## src/rtl/acs_select_bank.sv

```systemverilog
// Registered NCH-channel metric select / compare-select bank with
// decision bits, valid/ready output stage and common-MSB normalisation.
module acs_select_bank #(
  parameter int W     = 6,
  parameter int NCH   = 4,
  parameter int CNT_W = 8
) (
  input  logic               clk,
  input  logic               reset_n,
  input  logic               mode,
  input  logic               in_valid,
  output logic               in_ready,
  input  logic [NCH*W-1:0]   d0,
  input  logic [NCH*W-1:0]   d1,
  input  logic [NCH-1:0]     sel,
  output logic               out_valid,
  input  logic               out_ready,
  output logic [NCH*W-1:0]   y,
  output logic [NCH-1:0]     dec,
  output logic [CNT_W-1:0]   norm_cnt
);

  localparam logic [CNT_W-1:0] CNT_MAX = '1;

  logic               r_valid;
  logic [NCH*W-1:0]   r_y;
  logic [NCH-1:0]     r_dec;
  logic [CNT_W-1:0]   r_cnt;

  logic [NCH*W-1:0]   w_res;
  logic [NCH*W-1:0]   w_y;
  logic [NCH-1:0]     w_dec;
  logic               w_all_msb;
  logic [W-1:0]       w_c0;
  logic [W-1:0]       w_c1;
  logic               w_acc;

  assign in_ready  = !r_valid || out_ready;
  assign w_acc     = in_valid && in_ready;
  assign out_valid = r_valid;
  assign y         = r_y;
  assign dec       = r_dec;
  assign norm_cnt  = r_cnt;

  always_comb begin
    w_res     = '0;
    w_dec     = '0;
    w_y       = '0;
    w_all_msb = 1'b1;
    w_c0      = '0;
    w_c1      = '0;
    for (int i = 0; i < NCH; i++) begin
      w_c0 = d0[i*W +: W];
      w_c1 = d1[i*W +: W];
      if (mode) w_dec[i] = (w_c1 < w_c0);
      else      w_dec[i] = sel[i];
      w_res[i*W +: W] = w_dec[i] ? w_c1 : w_c0;
      w_all_msb = w_all_msb & w_res[i*W + W - 1];
    end
    // Clearing the shared MSB keeps metric differences intact.
    for (int i = 0; i < NCH; i++) begin
      w_y[i*W +: W] = w_res[i*W +: W];
      if (w_all_msb) w_y[i*W + W - 1] = 1'b0;
    end
  end

  always_ff @(posedge clk) begin
    if (!reset_n) begin
      r_valid <= 1'b0;
      r_y     <= '0;
      r_dec   <= '0;
      r_cnt   <= '0;
    end else if (w_acc) begin
      r_valid <= 1'b1;
      r_y     <= w_y;
      r_dec   <= w_dec;
      if (w_all_msb && r_cnt != CNT_MAX)
        r_cnt <= r_cnt + 1'b1;
    end else if (out_ready) begin
      r_valid <= 1'b0;
    end
  end

endmodule

```

## config.mk

```make
export PLATFORM = ihp-sg13g2
export DESIGN_NAME = acs_select_bank
export DESIGN_NICKNAME = d
export VERILOG_FILES = /design/src/rtl/acs_select_bank.sv
export SDC_FILE = /design/constraint.sdc
export NUM_CORES = 1
export LEC_CHECK = 0
export BUFFER_PORTS_ARGS = -buffer_cell sg13g2_buf_2
export CAP_MARGIN = 30
export CORE_AREA = 25 25 112 133
export CTS_CLUSTER_DIAMETER = 120
export CTS_CLUSTER_SIZE = 5
export DETAILED_ROUTE_END_ITERATION = 12
export DIE_AREA = 0 0 137 158
export PLACE_DENSITY_LB_ADDON = 0.2
export SYNTH_ARGS = -nofsm -noshare
export SYNTH_HDL_FRONTEND = slang
export SYNTH_SLANG_ARGS = --single-unit
```

## constraint.sdc

```tcl
create_clock -name clk -period 1.2 [get_ports clk]
set_input_delay 0 -clock clk [delete_from_list [all_inputs] [get_ports clk]]
set_output_delay 0 -clock clk [all_outputs]
set_load 0.05 [all_outputs]
```

==> impl_results.md, run 1 <==
- Max VDD drop: 8.62 mV
- Post_cts resized: 0
- CP cell instances: dlygate4sd3_1, buf_2, o21ai_1, a22oi_1, o21ai_1, buf_1, mux2_1, nor2_1, nor2_1
- Slew HR: 91.9%
- Reg2Reg Depth: 7
- # H-tree levels: 3
- WL/cell: 22.2 microns
- DRC Markers: 0
- Worst min path class: in2reg
- Initial antenna violation count: 0
- Req. time, crit path: 1.31 ns
- Max-fanout violation count: 0
- Setup TNS Final: 0 ns
- Post-Synthesis Cell Area: 0.00443 sq mm
- Largest net degree at the start of global routing: 9
- Critical-path top delay cell: dlygate4sd3_1
- I/O Pins: 95
- Critical path's top delay family: buffers and inverters
- Layout area overhead: 34.7%
- Worst hold endpoint: y[14]$_SDFFE_PN0P_
- Synth cell types: 26
- CP Buf/Inv Count: 3
- Final hold vios: 0
- Register area share after synthesis: 40.9%
- Die Y: 158 microns
- Clock-pin slew of the registers on the worst-case setup and hold paths: 0.04 ns
- Syn Area/Cell: 13.8 sq um
- # Taps: 0
- Final ANT Viol Nets: 0
- Maximum clock rate: 890 MHz
- Synthesis warning total: 1
- Synth Register Bits: 37
- Slew @ Worst Pin: 0.204 ns
- Status: completed
- Rows: 28
- DRT iter0 DRCs: 171
- Port Buffers: 94
- Origin of the critical flop-to-flop path: norm_cnt[1]$_SDFFE_PN0P_
- Pwr Total: 2980 uW
- Vias in the first global route: 2,604
- Final wirelength: 10,900 microns
- Clk buf depth: 2
- Hold Crit Start: d1[14]
- Die area: 0.0216 sq mm
- FF-to-FF setup slack: 0.10 ns
- Nets@finish: 545
- Layout Skew: 0.00380 ns
- Die X: 137 microns
- PwrDens: 500 mW/mm^2
- Final period utilization: 93.7%
- Max cap viols: 0
- Post-Syn Instances: 320
- P_leak: 0.229 uW
- Crit end category: flip-flop
- Reg-to-reg endpoint: norm_cnt[1]$_SDFFE_PN0P_
- Worst skew pair latency: 0.22 ns
- CP startpoint kind: input port
- CTS sink count: 37
- Vias per cell: 5.47
- Initial Utilization: 48.4%
- Core Area: 0.00914 sq mm
- Root Buffer: buf_4
- Antenna fix cells: 0
- Total track usage: 6.77%
- Pre-antenna DRT Iters: 4
- CTS Buf Count: 9
- CP Data Arrival Time: 1.24 ns
- Min Tclk post-route: 1.12 ns
- Unrepaired setup endpoints after global routing: false
- Congestion Overflow GR: 0
- Setup violations, final: 0
- Largest stage delay on the critical path: 0.36 ns
- WHS Path Cells: 3
- Slew Viols, Final: 0
- Hpwl dp: 9140 microns
- CP Class: in2reg
- Placer's final routability congestion estimate: 0.536
- CTS tree: done
- Global-route wire length before repair: 16,400 microns
- Vias: 2,676
- Critical path fanouts, max: 4
- Share of layout cells above drive strength 1: 23.9%
## how the worst max path moves through the flow
stage                           startpoint                        to  slack [ns]  cells after the start
CTS                                 d1[13]        y[16]$_SDFFE_PN0P_        0.08                      9
global route                        d1[13]        y[16]$_SDFFE_PN0P_      0.0004                      9
global placement                      mode        y[16]$_SDFFE_PN0P_        0.01                      9
detailed placement                  sel[3]  norm_cnt[4]$_SDFFE_PN0P_       0.007                      9
finish                              d1[13]        y[16]$_SDFFE_PN0P_        0.08                      9
floorplan           out_valid$_SDFFE_PN0P_  norm_cnt[4]$_SDFFE_PN0P_       -0.17                      8
## registers in the layout, summed over array words and instances, names as in the netlist
| register | flops |
|---|---|
| dec | 4 |
| out_valid | 1 |
| y | 24 |
| norm_cnt | 8 |
## repair_timing
item	4_1_cts	5_1_grt
hold buffers	3	0
endpoints found under the setup margin	0	2
hold endpoints to repair	4	0
setup buffers	0	1
## final cells by class
cell class,count,area [sq um]
Fill cell,500,3180
Multi-Input combinational cell,235,2330
Sequential cell,37,1810
Timing Repair Buffer,135,1220
Tie cell,37,269
Inverter,33,180
Clock buffer,9,131
Clock inverter,3,16.3
## cells in the final DEF, fill, tap and decap left out
| cell type | instances |
|---|---|
| a21oi_2 | 1 |
| nand2b_1 | 19 |
| and3_1 | 1 |
| o21ai_1 | 41 |
| nand3b_1 | 1 |
| or3_1 | 4 |
| buf_1 | 30 |
| mux2_2 | 1 |
| and2_1 | 4 |
| nand4_1 | 2 |
| dfrbpq_1 | 36 |
| and4_1 | 1 |
| nand2_2 | 1 |
| nand3_1 | 12 |
| buf_8 | 2 |
| a21o_1 | 1 |
| buf_2 | 100 |
| a22oi_1 | 11 |
| a221oi_1 | 8 |
| nor3_1 | 13 |
| dfrbpq_2 | 1 |
| buf_4 | 9 |
| tiehi | 37 |
| dlygate4sd3_1 | 3 |
| nand2_1 | 21 |
| inv_1 | 36 |
| a21oi_1 | 32 |
| mux2_1 | 16 |
| nor4_2 | 1 |
| nor4_1 | 3 |
| nor3_2 | 1 |
| nor2_1 | 27 |
| nor2b_1 | 13 |
## per-stage QoR
stage / std cells / utilization, % / area, sq um / setup slack, ns / hold slack (ns)
finish: 489 / 65.2 / 5960 / 0.0761 / 0.0108
global route: 489 / 65.2 / 5960 / 0.000384 / 0.0155
CTS: 488 / 65.1 / 5950 / 0.0837 / 0.00289
detailed placement: 473 / 63.0 / 5760 / 0.00695 / 0.195
global placement: 473 / 63.0 / 5760 / 0.0138 / 0.194
floorplan: 356 / - / 4760 / -0.174 / 0.103
## worst min-delay path: stages
cell	delay, ns
buf_2	0.07
a21oi_1	0.08
a21oi_1	0.06
## kinds of logic (layout without fill, tap and decap cells)
family / count (synthesis) / in the layout / share of synthesized area [%]
other: 1 / 37 / 0.164
muxes: 17 / 17 / 7.01
buffers and inverters: 47 / 180 / 6.72
DFF: 37 / 37 / 40.9
and+or+nand+nor: 124 / 124 / 24.3
AOI/OAI and AO/OA: 94 / 94 / 20.9
## where the power goes
part	switching (uW)	internal, uW	total, uW
logic	385	251	636
clock network	281	282	563
registers	24.2	1760	1780
## metal layers
layer	track usage, %	vias up	routed length [microns]
Metal1	-	1439	-
Metal2	18.4	1181	6080
Metal3	9.88	56	4510
Metal4	0	0	274
Metal5	0	-	0
## cell usage after synthesis
cell type / instances / area [sq um]
nor2b_1: 13 / 118
nor4_1: 4 / 43.5
a22oi_1: 11 / 119
nand2_1: 22 / 160
inv_1: 33 / 180
and2_1: 4 / 36.3
mux2_2: 1 / 20.0
and3_1: 1 / 12.7
a21o_1: 1 / 12.7
nor2_1: 27 / 196
or3_1: 4 / 50.8
buf_1: 13 / 94.3
and4_1: 1 / 14.5
dfrbpq_1: 37 / 1810
nor3_1: 14 / 127
mux2_1: 16 / 290
a21oi_2: 1 / 14.5
nand3_1: 12 / 109
a21oi_1: 32 / 290
nand4_1: 2 / 21.8
tiehi: 1 / 7.26
a221oi_1: 8 / 116
nand2b_1: 19 / 172
nand3b_1: 1 / 12.7
buf_8: 1 / 23.6
o21ai_1: 41 / 372
No activity file was read; power rests on OpenSTA's default activity.
==> run 2, diff against run 1 <==
--- a/config.mk
+++ b/config.mk
@@ -13,6 +13,7 @@
 export DETAILED_ROUTE_END_ITERATION = 12
 export DIE_AREA = 0 0 137 158
 export PLACE_DENSITY_LB_ADDON = 0.2
+export SETUP_SLACK_MARGIN = 0.4
 export SYNTH_ARGS = -nofsm -noshare
 export SYNTH_HDL_FRONTEND = slang
 export SYNTH_SLANG_ARGS = --single-unit
==> run 2 against run 1 <==
Against the previous run: hold slack improved by 0.024 ns; register-to-register slack barely moved; global-route usage rose by 0.18 points; clock-buffer cell count did not move; clock power barely moved; setup slack improved by 0.014 ns; sequential power barely moved; critical path depth fell by 2.
==> impl_results.md, run 2 (synthesis results as in run 1) <==
- DRC Markers: 0 (unchanged)
- Worst skew pair latency: 0.22 ns (about the same)
- CP Class: reg2reg
- Post-Layout Inst Area: 0.00642 sq mm (+7.7%)
- Status: completed
- Vias per cell: 5.33 (-2.6%)
- Initial antenna violation count: 0 (unchanged)
- Total track usage: 6.96% (+0.18 points)
- WL/cell: 22.2 microns (about the same)
- Setup TNS Final: 0 ns (unchanged)
- Worst Hold Slack: 0.0346 ns (+0.0238 ns)
- Slew @ Worst Pin: 0.227 ns (+0.0231 ns)
- # H-tree levels: 3 (unchanged)
- I/O Pins: 95 (unchanged)
- Crit end category: flip-flop
- Port Buffers: 94 (unchanged)
- Placer's final routability congestion estimate: 0.567 (+5.8%)
- CP startpoint kind: flip-flop
- Min Tclk post-route: 1.11 ns (-0.0141 ns)
- Most frequent cells in the layout: buf_2 (100), o21ai_1 (41), tiehi (37)
- Setup violations, final: 0 (unchanged)
- Final ANT Viol Nets: 0 (unchanged)
- P_leak: 0.210 uW (-8.3%)
- CTS Buf Count: 9 (unchanged)
- Die X: 137 microns (unchanged)
- Die area: 0.0216 sq mm (unchanged)
- Area of the multi-input gates: 0.00245 sq mm (+5.0%)
- Pwr Total: 3060 uW (+2.8%)
- Vias: 2,696 (+0.75%)
- Final hold vios: 0 (unchanged)
- Unrepaired setup endpoints after global routing: true
- Max cap viols: 0 (unchanged)
- Share of layout cells above drive strength 1: 30.6% (+6.7 points)
- WHS Path Cells: 4 (+1)
- Congestion Overflow GR: 0 (unchanged)
- Slew HR: 91.0% (-0.92 points)
- Largest net degree at the start of global routing: 9 (unchanged)
- Nets@finish: 562 (+3.1%)
- Req. time, crit path: 1.30 ns (about the same)
- Largest register FFs: 24 (unchanged)
- Final wirelength: 11,200 microns (+3.5%)
- Initial Utilization: 48.4% (unchanged)
- Pre-antenna DRT Iters: 4 (unchanged)
- Core Area: 0.00914 sq mm (unchanged)
- Die Y: 158 microns (unchanged)
- Layout Skew: 0.00512 ns (+0.00131 ns)
- Global-route wire length before repair: 17,100 microns (+4.1%)
- Layout area overhead: 45.0%
- Placed cell area: 0.00575 sq mm (about the same)
- Clk buf depth: 2 (unchanged)
- Max VDD drop: 8.56 mV (-0.71%)
- Fillers: 473 (-5.4%)
- CP Data Arrival Time: 1.21 ns (-0.03 ns)
- Maximum clock rate: 901 MHz (+1.3%)
- CTS tree: done
- Root Buffer: buf_4
- Rows: 28 (unchanged)
- DRT iter0 DRCs: 121 (-29%)
- Hpwl dp: 9120 microns (-0.19%)
- Final period utilization: 92.5% (-1.2 points)
- # Taps: 0 (unchanged)
- CTS sink count: 37 (unchanged)
- Slew Viols, Final: 0 (unchanged)
- FF+latch area: 0.00182 sq mm (about the same)
- Reg2Reg Depth: 7 (unchanged)
- Antenna fix cells: 0 (unchanged)
- Max-fanout violation count: 0 (unchanged)
- Worst min path class: in2reg
- PwrDens: 477 mW/mm^2 (-4.5%)
- Commonest non-fill, non-tap cell in the layout: buf_2
- Critical path fanouts, max: 4 (unchanged)
- Vias in the first global route: 2,694 (+3.5%)
- Clock-pin slew of the registers on the worst-case setup and hold paths: 0.04 ns (about the same)
[run 2: cell count changes in the layout (fill, tap and decap cells not counted), moves of 2 or more]
cell / previous run / this run
nor3_1: 13 / 7
nor2_2: 0 / 9
nor2_1: 27 / 18
nor4_2: 1 / 3
buf_8: 2 / 10
buf_1: 30 / 32
nor3_2: 1 / 7
nand2_1: 21 / 18
nor4_1: 3 / 1
buf_4: 9 / 14
nand2_2: 1 / 4
[run 2: final cells by class]
type / count / share of cell area [%]
Timing Repair Buffer: 152 / 24.3
Inverter: 33 / 2.83
Multi-Input combinational cell: 235 / 38.1
Sequential cell: 37 / 28.3
Tie cell: 37 / 4.18
Clock buffer: 9 / 2.04
Clock inverter: 3 / 0.254
[run 2: final timing paths]
check | startpoint | end | slack (ns)
hold / removal | d1[15] | y[15]$_SDFFE_PN0P_ | 0.03
hold reg to reg | y[11]$_SDFFE_PN0P_ | y[11]$_SDFFE_PN0P_ | 0.29
setup / recovery | out_valid$_SDFFE_PN0P_ | norm_cnt[3]$_SDFFE_PN0P_ | 0.09
setup reg to reg | out_valid$_SDFFE_PN0P_ | norm_cnt[3]$_SDFFE_PN0P_ | 0.09
[run 2: timing repair]
item                                    CTS  global route
setup buffers                             8            10
hold buffers                              4             0
pin swaps                                 5            18
resized for setup                        16            38
endpoints found under the setup margin   36            37
hold endpoints to repair                  4             0
cloned                                    0             0
[run 2: critical path: stages (launching register included)]
cell and delay, ns:
dfrbpq_2 0.18, nand2b_1 0.05, and2_2 0.13, nand4_1 0.10
mux2_2 0.20, buf_2 0.10, or3_1 0.15, a21oi_1 0.06
[run 2: per-stage QoR]
step / setup slack (ns) / std cells / util (%)
4_1_cts: 0.103 / 496 / 66.6
2_1_floorplan: -0.173 / 356 / -
3_3_place_gp: -0.00830 / 472 / 62.9
5_1_grt: 0.00735 / 506 / 70.2
3_5_place_dp: -0.0403 / 472 / 62.9
6_report: 0.0902 / 506 / 70.2
[run 2: per-layer routing]
| layer | wire (microns) | up-vias | track usage, % |
|---|---|---|---|
| Metal1 | - | 1474 | - |
| Metal2 | 6580 | 1156 | 19.4 |
| Metal3 | 4350 | 64 | 9.73 |
| Metal4 | 304 | 2 | 0 |
| Metal5 | 11 | - | 0 |
[run 2: power breakdown]
part	internal [uW]	total (uW)	switching [uW]
clock	282	564	282
sequential	1760	1780	24.1
combinational	308	718	409
